<file path="src/rtl/ritc_dac_scheduler.sv">
// Arbitrates user/servo writes into the 32-entry RITC DAC shadow, tracks dirty entries and
// sequences one-at-a-time serializer loads followed by a per-bank latch.
module ritc_dac_scheduler #(
    parameter logic [11:0] DEFAULT_VALUE    = 12'h800,
    parameter logic        SERVO_EN_DEFAULT = 1'b1
) (
    input  logic        clk_i,
    input  logic        rst_i,
    input  logic        user_sel_i,
    input  logic        user_wr_i,
    input  logic        user_rd_i,
    input  logic [5:0]  user_addr_i,
    input  logic [31:0] user_dat_i,
    output logic [31:0] user_dat_o,
    input  logic [4:0]  servo_addr_i,
    input  logic        servo_wr_i,
    input  logic [11:0] servo_i,
    input  logic        servo_update_i,
    output logic        dac_req_o,
    output logic [4:0]  dac_addr_o,
    output logic [11:0] dac_dat_o,
    input  logic        dac_ack_i,
    output logic [1:0]  dac_latch_o,
    input  logic        dac_latch_ack_i,
    output logic        busy_o,
    output logic        done_o
);

    typedef enum logic [2:0] {StIdle, StScan, StReq, StLatch, StDone} state_t;

    state_t      state_q, state_d;
    logic [4:0]  idx_q, idx_d;
    logic [11:0] shadow_q [32];
    logic [31:0] dirty_q, dirty_d;
    logic [1:0]  loaded_q, loaded_d;
    logic        pending_q, pending_d;
    logic        servo_en_q, servo_en_d;
    logic [15:0] coll_q, coll_d;
    logic        rewrite_q, rewrite_d;
    logic [4:0]  dac_addr_q, dac_addr_d;
    logic [11:0] dac_dat_q, dac_dat_d;
    logic [31:0] rd_dat_q, rd_mux;

    logic user_wr_en, user_ent_we, ctrl_we, servo_ok, servo_we, collision, trigger;
    logic hit_idx, hit_cur;
    logic unused_dat;

    assign unused_dat = ^user_dat_i[31:12];

    assign user_wr_en  = user_sel_i & user_wr_i;
    assign user_ent_we = user_wr_en & ~user_addr_i[5];
    assign ctrl_we     = user_wr_en & (user_addr_i == 6'h20);
    assign servo_ok    = servo_wr_i & servo_en_q;
    // The user side always wins a same-cycle write; the servo write is dropped.
    assign servo_we    = servo_ok & ~user_ent_we;
    assign collision   = servo_ok & user_ent_we;
    assign trigger     = (ctrl_we & user_dat_i[0]) | (servo_update_i & servo_en_q);

    assign hit_idx = (user_ent_we && (user_addr_i[4:0] == idx_q)) ||
                     (servo_we && (servo_addr_i == idx_q));
    assign hit_cur = (user_ent_we && (user_addr_i[4:0] == dac_addr_q)) ||
                     (servo_we && (servo_addr_i == dac_addr_q));

    always_comb begin
        servo_en_d = ctrl_we ? user_dat_i[1] : servo_en_q;
        coll_d     = coll_q;
        if (ctrl_we && user_dat_i[2]) begin
            coll_d = 16'h0000;
        end else if (collision && (coll_q != 16'hFFFF)) begin
            coll_d = coll_q + 16'd1;
        end
    end

    // Dirty clear on ack is applied before new writes so an ack-cycle write keeps the bit set.
    always_comb begin
        dirty_d = dirty_q;
        if ((state_q == StReq) && dac_ack_i && !rewrite_q) begin
            dirty_d[dac_addr_q] = 1'b0;
        end
        if (user_ent_we) begin
            dirty_d[user_addr_i[4:0]] = 1'b1;
        end
        if (servo_we) begin
            dirty_d[servo_addr_i] = 1'b1;
        end
    end

    always_comb begin
        state_d    = state_q;
        idx_d      = idx_q;
        loaded_d   = loaded_q;
        pending_d  = pending_q | (trigger & (state_q != StIdle));
        rewrite_d  = rewrite_q;
        dac_addr_d = dac_addr_q;
        dac_dat_d  = dac_dat_q;
        unique case (state_q)
            StIdle: begin
                if (trigger || pending_q) begin
                    state_d   = StScan;
                    idx_d     = 5'd0;
                    pending_d = 1'b0;
                end
            end
            StScan: begin
                if (dirty_q[idx_q]) begin
                    state_d    = StReq;
                    dac_addr_d = idx_q;
                    dac_dat_d  = shadow_q[idx_q];
                    rewrite_d  = hit_idx;
                end else if (idx_q == 5'd31) begin
                    state_d = (loaded_q != 2'b00) ? StLatch : StDone;
                end else begin
                    idx_d = idx_q + 5'd1;
                end
            end
            StReq: begin
                rewrite_d = rewrite_q | hit_cur;
                if (dac_ack_i) begin
                    loaded_d[dac_addr_q[4]] = 1'b1;
                    if (dac_addr_q == 5'd31) begin
                        state_d = StLatch;
                    end else begin
                        state_d = StScan;
                        idx_d   = dac_addr_q + 5'd1;
                    end
                end
            end
            StLatch: begin
                if (dac_latch_ack_i) begin
                    loaded_d = 2'b00;
                    state_d  = StDone;
                end
            end
            StDone: begin
                if (trigger || pending_q) begin
                    state_d   = StScan;
                    idx_d     = 5'd0;
                    pending_d = 1'b0;
                end else begin
                    state_d = StIdle;
                end
            end
            default: state_d = StIdle;
        endcase
    end

    always_comb begin
        rd_mux = 32'h0;
        if (!user_addr_i[5]) begin
            rd_mux = {20'h0, shadow_q[user_addr_i[4:0]]};
        end else if (user_addr_i == 6'h20) begin
            rd_mux = {coll_q, 12'h0, pending_q, busy_o, servo_en_q, |dirty_q};
        end else if (user_addr_i == 6'h21) begin
            rd_mux = dirty_q;
        end
    end

    always_ff @(posedge clk_i or posedge rst_i) begin
        if (rst_i) begin
            for (int i = 0; i < 32; i++) begin
                shadow_q[i] <= DEFAULT_VALUE;
            end
        end else if (user_ent_we) begin
            shadow_q[user_addr_i[4:0]] <= user_dat_i[11:0];
        end else if (servo_we) begin
            shadow_q[servo_addr_i] <= servo_i;
        end
    end

    always_ff @(posedge clk_i or posedge rst_i) begin
        if (rst_i) begin
            state_q    <= StIdle;
            idx_q      <= 5'd0;
            dirty_q    <= 32'hFFFF_FFFF;
            loaded_q   <= 2'b00;
            pending_q  <= 1'b0;
            servo_en_q <= SERVO_EN_DEFAULT;
            coll_q     <= 16'h0000;
            rewrite_q  <= 1'b0;
            dac_addr_q <= 5'd0;
            dac_dat_q  <= 12'h000;
            rd_dat_q   <= 32'h0;
        end else begin
            state_q    <= state_d;
            idx_q      <= idx_d;
            dirty_q    <= dirty_d;
            loaded_q   <= loaded_d;
            pending_q  <= pending_d;
            servo_en_q <= servo_en_d;
            coll_q     <= coll_d;
            rewrite_q  <= rewrite_d;
            dac_addr_q <= dac_addr_d;
            dac_dat_q  <= dac_dat_d;
            if (user_sel_i && user_rd_i) begin
                rd_dat_q <= rd_mux;
            end
        end
    end

    assign user_dat_o  = rd_dat_q;
    assign dac_req_o   = (state_q == StReq);
    assign dac_addr_o  = dac_addr_q;
    assign dac_dat_o   = dac_dat_q;
    assign dac_latch_o = (state_q == StLatch) ? loaded_q : 2'b00;
    assign busy_o      = (state_q != StIdle);
    assign done_o      = (state_q == StDone);

endmodule

</file>
<file path="config.mk">
export PLATFORM = asap7
export DESIGN_NAME = ritc_dac_scheduler
export DESIGN_NICKNAME = d
export VERILOG_FILES = /design/src/rtl/ritc_dac_scheduler.sv
export SDC_FILE = /design/constraint.sdc
export NUM_CORES = 1
export LEC_CHECK = 0
export BUFFER_PORTS_ARGS = -buffer_cell BUFx2_ASAP7_75t_R
export CAP_MARGIN = 20
export CORE_ASPECT_RATIO = 0.6
export CORE_MARGIN = 1
export CORE_UTILIZATION = 40
export CORNER = TC
export DETAILED_ROUTE_END_ITERATION = 16
export PLACE_DENSITY = 0.62
export RECOVER_POWER = 100
export SYNTH_ARGS = -nofsm -noshare
export SYNTH_HDL_FRONTEND = slang
export SYNTH_SLANG_ARGS = --single-unit
</file>
<file path="constraint.sdc">
# times in ps, capacitances in fF
create_clock -name clk_i -period 5630 [get_ports clk_i]
set_input_delay 281.5 -clock clk_i [delete_from_list [all_inputs] [get_ports clk_i]]
set_output_delay 281.5 -clock clk_i [all_outputs]
set_load 5 [all_outputs]
</file>
Word-level counts from Yosys, hierarchy flattened
Cells that the tools add are included.
W data, S select, Z words.
- register bits: 494
- bits of input ports: 64
- word-level logic and storage cells: 193
- $add $sub $neg: 3
- magnitude comparators: 14
- eq/ne operators: 22
- multiplexer cells: 55
- bitwise logic cells: 22
- reductions and logical operators: 34
- operators by type and width (operator ; number):
    $bwmux W384 ; 2
    $mux W384 ; 2
    $mux W32 ; 6
    $bmux W12 S5 ; 2
    $demux W12 S5 ; 2
    $mux W12 ; 6
    $or A32 B32 Y32 ; 2
    $and A32 B32 Y32 ; 1
    $mux W16 ; 2
    $not A32 Y32 ; 1
    $reduce_or A32 Y1 ; 1
    $mux W5 ; 5
    $lt A5 B6 Y1 const B ; 4
    $eq A5 B5 Y1 ; 4
    $ge A6 B6 Y1 const B ; 3
    $mux W3 ; 6
    $not A5 Y6 ; 3
    $add A16 B1 Y16 const B ; 1
    $ne A16 B16 Y1 const B ; 1
    $demux W1 S5 ; 3
    $ge A5 B1 Y1 const B ; 3
    $logic_and A1 B1 Y1 ; 15
    $pmux W3 S5 ; 1
    $pmux W5 S3 ; 1
    other kinds (32) ; 73

Logic depth before layout (Yosys ltp)
Gate-level depths: netlist (run 1).
- depth after elaboration: 11
- gate-level depth with buffers: 11

Worst setup path after synthesis (run 1)
No wires, ideal clock.
- kind: input to register
- start point: input user_addr_i[1]
- end point: register rd_dat_q[5], in the netlist user_dat_o[5]
- arrival: 562.8 ps
- required time: 5601.5 ps
- setup slack: 5038.8 ps
- stages: 10
- buffers on the path: 5
- cell sequence: BUFx2 BUFx2 BUFx2 BUFx2 BUFx2 OA211x2 OAI22x1 OA211x2 OR3x1 AOI22x1
- cells in the longest elaborated chain, start to end: 5
- elaborated cells on any way between the ends: 9
- RTL lines (item ; line ; source):
    from (decl) ; 12 ; input logic [5:0] user_addr_i,
    $not A5 Y6 (implied by the code) ; 150 ; rd_mux = {20'h0, shadow_q[user_addr_i[4:0]]};
    $bmux W12 S5 ; 150 ;
    $mux W12 (implied by the code) (2 in a row) ; 150 ;
    $mux W32 (*) ; 149 ; if (!user_addr_i[5]) begin
    to (signal assigned) ; 195 ; rd_dat_q <= rd_mux;
    to (decl) ; 42 ; logic [31:0] rd_dat_q, rd_mux;
Mark *: on every way between the ends. The rest lies on a longest branch, timed or not. The select of a mux whose other input is x is not followed.
A chain may end at the register's enable or synchronous reset.

==> flow_metrics.tcl, run 1 <==
set metrics [dict create \
    area_growth_pct 5.287 \
    critPathBufInv 4 \
    clkTransAtPathRegs_ps 20 \
    r2r_end "idx_q[1]" \
    power.switching_mw 0.1656 \
    grt_overflow 0 \
    tightestPinTransition_ps 601.6 \
    hold_violations 0 \
    vias 40603 \
    ir_drop_v 0.0004500 \
    wl_per_cell_um 4.346 \
    core_area_um2 1172 \
    path_cells "BUFx2, INVx1, BUFx2, BUFx2" \
    hold_class "register to register" \
    cts_hold_buf 0 \
    num_antenna_cells 0 \
    fmax_ghz 1.103 \
    root_buffer "BUFx16f" \
    drc_errors 0 \
    final_nets 3728 \
    path_class "input pin to async pin" \
    htreeDepth 1 \
    hold_path_depth 1 \
    ys_top_cells_by_area "DFFASRHQNx1 (40%), AO222x2 (15%), OA211x2 (10%)" \
    final_max_slew_viol_count 349 \
    avgSynthCellArea_um2 0.1389 \
    cts_setup_buffers 0 \
    fin_area_um2 496.5 \
    hold_start "user_dat_o[15]" \
    cp_data_arrival_time_ps 935 \
    p_sw_share_pct 41.25 \
    fin_total_pwr_mw 0.4014 \
    io_buffer_count 97 \
    cpPeakStageDelay_ps 217 \
    crit_slowest_cell "INVx1" \
    syn_inst 3395 \
    ios 118 \
    clk-insertion-delay-late_ps 92 \
    cpLargestDelayFamily "buffers and inverters" \
    synthArstFlopShare_pct 100.0 \
    cts_buffer_depth 3 \
    min_period_over_period_pct 16.10 \
    dpl.hpwl_mm 10.78 \
    rr_worst_depth 9 \
    synth_warnings 1 \
    relSlewSlack_pct -87.99 \
    fin_util_pct 42.38 \
    fillers 5932 \
    violations "capacitance limit, slew limit" \
    required_ps 5659 \
    yosys_register_bits 494 \
    globalplace.congestion 0.6322 \
    fin_worst_skew_ps 11.16 \
    synth_largest_area_cell "DFFASRHQNx1" \
    chipWidth_um 46.33 \
    grt_pass1_vias 31851 \
    grt_max_degree 167 \
    tritoncts "done" \
    setup-tns-final_ps 0 \
    dr.pass1.iters 5 \
    combPwrFrac_pct 49.0 \
    period_needed_ps 906.5 \
    die_y_um 28.60 \
    seq_power_share_pct 28.0 \
    placed_area_um2 482.9 \
    grt_first_pass_wirelength_mm 23.02 \
    end_kind "async pin" \
    power.leakage_nw 352.2 \
    power_per_cell_area_nw_per_um2 808.4 \
    status "complete, but fails checks" \
    die_area_um2 1325 \
    synth_seq_area_share_pct 39.71 \
    most-common-layout-cells "DFFASRHQNx1 (494), TIEHIx1 (494), INVx1 (482), OA211x2 (415), AO222x2 (393)" \
    p_int_mw 0.2355 \
    clock-sinks 494 \
    r2r_setup_slack_ps 4892 \
    synthDominantCellAreaShare_pct 39.71 \
    avgViaCountPerCell 10.33 \
    setup_viol_count_final 0 \
    crit_path_start_kind "input pin" \
    grtUsageTotal_pct 14.68 \
    ys.flop_type "DFFASRHQNx1" \
    drtIter0Drc 1426 \
    holdPathEnd "user_dat_o[15]" \
    cap_viol_max_count 1 \
    synthDistinctLibCells 40 \
    num_rows 98 \
    drive_gt1_share_pct 31.98 \
    crit_fanout 84 \
    initial_core_util_pct 40.25 \
    power_frac_clock_pct 23.0 \
    reg2reg_from "idx_q[2]" \
    post_cts_resized 0 \
    ant_nets 0 \
    worst_path_most_repeated_cell "BUFx2" \
    syn_area_um2 471.6 \
    grt_setup_unrepaired "false" \
    numCtsBuffers 26 \
    routed_wirelength_mm 17.08 \
]
## power groups by stage
stage | combinational, mW | clock, mW | sequential, mW
after floorplan | 0.163 | 0 | 0.110
after global placement | 0.190 | 0 | 0.114
after detailed placement | 0.191 | 0 | 0.114
after CTS | 0.191 | 0.0914 | 0.112
after global routing | 0.203 | 0.0944 | 0.113
final | 0.197 | 0.0922 | 0.112
## cells by family after synthesis
group                  Yosys count  synth area share [%]
AO/OA/AOI/OAI                 1118                 31.99
AND/OR/NAND/NOR                889                 16.86
buffers and inverters          866                 10.50
flip-flops                     494                 39.71
XOR/XNOR                        27                0.9213
other                            1              0.009275
## Yosys cell counts, drive strengths merged (2+ instances only)
library cell / instances
AND4: 20
OR5: 10
OR4: 13
OA21: 67
AOI211: 3
AO32: 4
AND3: 121
OAI22: 2
OA22: 6
BUF: 383
OR2: 29
AO22: 6
NAND3: 6
AO222: 393
NAND2: 392
XNOR2: 3
XOR2: 24
NOR3: 4
NOR2: 52
AND5: 6
AO221: 22
AOI21: 56
OAI21: 23
AO33: 2
INV: 483
AND2: 56
DFFASRHQN: 494
OA211: 415
OR3: 180
AO21: 107
AOI22: 11
## per-layer routing
metal	routed length (um)	GRT usage, %	vias to the layer above
M1	-	-	12603
M2	5627	35.61	22679
M3	6965	24.61	4859
M4	4003	10.62	442
M5	428	2.249	20
M6	53	0.3128	0
M7	0	0	-
## area by class of cell
class,instances,area [um^2],area share [%]
tie cells,494,21.61,4.352
flip-flops and latches,494,187.3,37.72
multi-input cells,2034,234.7,47.28
clock buffers,39,13.09,2.637
well taps,246,7.173,1.445
inverters,483,21.16,4.261
clock inverters,9,1.006,0.2026
repair buffers,131,10.47,2.108
## sequential cells by signal (all words and copies together), names as in the netlist
name / count
shadow_q: 384
dirty_q: 32
user_dat_o: 32
coll_q: 16
dac_dat_o: 12
dac_addr_o: 5
idx_q: 5
state_q: 3
loaded_q: 2
pending_q: 1
rewrite_q: 1
servo_en_q: 1
## stage by stage
step	hold WS [ps]	worst slack (ps)	cells
floorplan	54.13	3366	3888
global placement	56.71	4819	3882
detailed placement	56.37	4821	3882
CTS	56.89	4912	3930
global route	58.20	4695	3930
finish	56.67	4724	3930
## worst max-delay path by stage
stage,from,endpoint,cells past startpoint
finish,rst_i,shadow_q[203],4
global route,rst_i,shadow_q[203],4
CTS,user_addr_i[0],user_dat_o[0],9
detailed placement,user_addr_i[0],user_dat_o[0],9
global placement,user_addr_i[0],user_dat_o[0],9
floorplan,rst_i,dirty_q[0],1
## worst register-to-register path, stage by stage (launching register included)
cell         delay [ps]
DFFASRHQNx1          92
INVx1               102
BUFx2               121
OA211x2              79
OR3x1                26
AO33x2               37
OA21x2               87
NOR2x1               96
OA211x2              67
AOI21x1              13
(Power assumes the default switching activity.)
==> run 2, diff against run 1 <==
--- a/config.mk
+++ b/config.mk
@@ -12,7 +12,7 @@
 export CORE_UTILIZATION = 40
 export CORNER = TC
 export DETAILED_ROUTE_END_ITERATION = 16
-export PLACE_DENSITY = 0.62
+export PLACE_DENSITY = 0.64
 export RECOVER_POWER = 100
 export SYNTH_ARGS = -nofsm -noshare
 export SYNTH_HDL_FRONTEND = slang
==> constraint.sdc (replaced) <==
# times in ps, capacitances in fF
create_clock -name clk_i -period 795 [get_ports clk_i]
set_input_delay 39.75 -clock clk_i [delete_from_list [all_inputs] [get_ports clk_i]]
set_output_delay 39.75 -clock clk_i [all_outputs]
set_load 5 [all_outputs]
==> run 2 against run 1 <==
  * The run still ends with capacitance limit, slew limit unresolved
  * Clock skew grew 0.57 ps
  * Count of clock-buffer cells in the layout is the same
  * Critical path depth increased by 5
  * Combinational power increased to 7.0 times the previous value
  * Critical path type is now register to register
  * Highest routed layer unchanged
==> flow_metrics.tcl, run 2 (same netlist as run 1, synthesis figures left out) <==
set metrics [dict create \
    setup-tns-final_ps 0 \
    drive_gt1_share_pct 32.23 \
    top_register "shadow_q" \
    ios 118 \
    fillers 5855 \
    vias 41004 \
    grt_max_degree 143 \
    core_area_um2 1172 \
    power.switching_mw 1.162 \
    setup_viol_count_final 0 \
    routed_wirelength_mm 16.82 \
    tritoncts "done" \
    worst_path_most_repeated_cell "OA21x2" \
    grt_setup_unrepaired "false" \
    clk-insertion-delay-late_ps 94 \
    globalplace.congestion 0.6220 \
    crit_path_start_kind "register" \
    wl_per_cell_um 4.265 \
    p_int_mw 1.669 \
    fin_worst_skew_ps 11.72 \
    final_nets 3744 \
    die_y_um 28.60 \
    io_buffer_count 97 \
    largest_reg_flops 384 \
    root_buffer "BUFx16f" \
    num_antenna_cells 0 \
    relSlewSlack_pct -43.42 \
    crit_fanout 36 \
    power_frac_clock_pct 22.8 \
    cts_buffer_depth 3 \
    combPwrFrac_pct 48.9 \
    grt_first_pass_wirelength_mm 22.76 \
    fmax_ghz 1.440 \
    power.leakage_nw 354.2 \
    finalNonFillerCells 3944 \
    min_period_over_period_pct 87.33 \
    die_area_um2 1325 \
    ant_nets 0 \
    dpl.hpwl_mm 10.66 \
    cap_viol_max_count 1 \
    seq_power_share_pct 28.3 \
    post_cts_resized 0 \
    final_max_slew_viol_count 334 \
    status "complete, but fails checks" \
    path_cells "INVx1, OA211x2, OR3x1, AO33x2, OA21x2, BUFx2, OR2x2, OA21x2, AO221x2" \
    dr.pass1.iters 5 \
    hold_class "input pin to register" \
    numCtsBuffers 26 \
    clkTransAtPathRegs_ps 20 \
    htreeDepth 1 \
    grt_pass1_vias 31738 \
    drtIter0Drc 1532 \
    path_class "register to register" \
    grtUsageTotal_pct 14.43 \
    cts_setup_buffers 0 \
    end_kind "register" \
    tightestPinTransition_ps 459.0 \
    most-common-layout-cells "DFFASRHQNx1 (494), TIEHIx1 (494), INVx1 (481), OA211x2 (415), AO222x2 (393)" \
    required_ps 880 \
    power_per_cell_area_nw_per_um2 5687 \
    ff_latch_area_um2 187.3 \
    cp_data_arrival_time_ps 779 \
    initial_core_util_pct 40.25 \
    cts_hold_buf 10 \
    post-place-cells 3885 \
    cpPeakStageDelay_ps 147 \
    hold_violations 0 \
    chipWidth_um 46.33 \
    violations "capacitance limit, slew limit" \
    crit_slowest_cell "INVx1" \
    drc_errors 0 \
    period_needed_ps 694.2 \
    avgViaCountPerCell 10.40 \
    area_growth_pct 5.587 \
    num_rows 98 \
    clock-sinks 494 \
    p_sw_share_pct 41.05 \
    ir_drop_v 0.003873 \
    grt_overflow 0 \
    multi_input_area_um2 234.7 \
]
==> run 2: area by class of cell <==
class | count | share of cell area (%)
inverters | 483 | 4.252
clock buffers | 39 | 2.612
well taps | 246 | 1.441
flip-flops and latches | 494 | 37.61
tie cells | 494 | 4.340
clock inverters | 7 | 0.1845
repair buffers | 147 | 2.430
multi-input cells | 2034 | 47.13
==> run 2: final timing paths <==
check / start / to / depth (start not counted) / slack [ps]
min in group asynchronous: rst_i / state_q[0] / 5 / 122
min reg2reg: user_dat_o[14] / user_dat_o[14] / 1 / 56
min: servo_update_i / pending_q / 4 / 12
max: idx_q[2] / idx_q[3] / 9 / 101
max reg2reg: idx_q[2] / idx_q[3] / 9 / 101
max in group asynchronous: rst_i / shadow_q[215] / 7 / 172
==> run 2: worst max-delay path, delay by kind of cell, from the launching register on <==
| kind | cells | cell delay [ps] |
|---|---|---|
| simple gates | 2 | 80 |
| flops | 1 | 104 |
| buf+inv | 2 | 217 |
| compound gates | 5 | 265 |
==> run 2: power by group through the flow <==
stage / logic [mW] / clock network [mW] / registers [mW]
floorplan: 1.15 / 0 / 0.772
global placement: 1.33 / 0 / 0.809
detailed placement: 1.34 / 0 / 0.810
CTS: 1.34 / 0.643 / 0.798
global route: 1.42 / 0.663 / 0.805
finish: 1.38 / 0.647 / 0.801
==> run 2: stage by stage <==
step | util [%] | area (um^2) | total power, mW | setup slack (ps) | hold slack, ps
after detailed placement | 41.24 | 483.2 | 2.149 | 219.3 | 56.65
final | 42.50 | 497.9 | 2.832 | 100.8 | 12.10
after global routing | 42.50 | 497.9 | 2.888 | 103.7 | 10.24
after CTS | 42.49 | 497.8 | 2.783 | 216.7 | 3.906
after global placement | 41.24 | 483.2 | 2.142 | 219.4 | 55.89
after floorplan | - | 493.2 | 1.927 | 89.03 | 54.13
==> run 2: layer usage <==
metal | vias up | track usage, % | wire length (um)
M1 | 12634 | - | -
M7 | - | 0 | 0
M6 | 0 | 0 | 32
M5 | 38 | 2.048 | 420
M2 | 22628 | 35.37 | 5439
M4 | 465 | 10.24 | 4031
M3 | 5239 | 24.31 | 6899
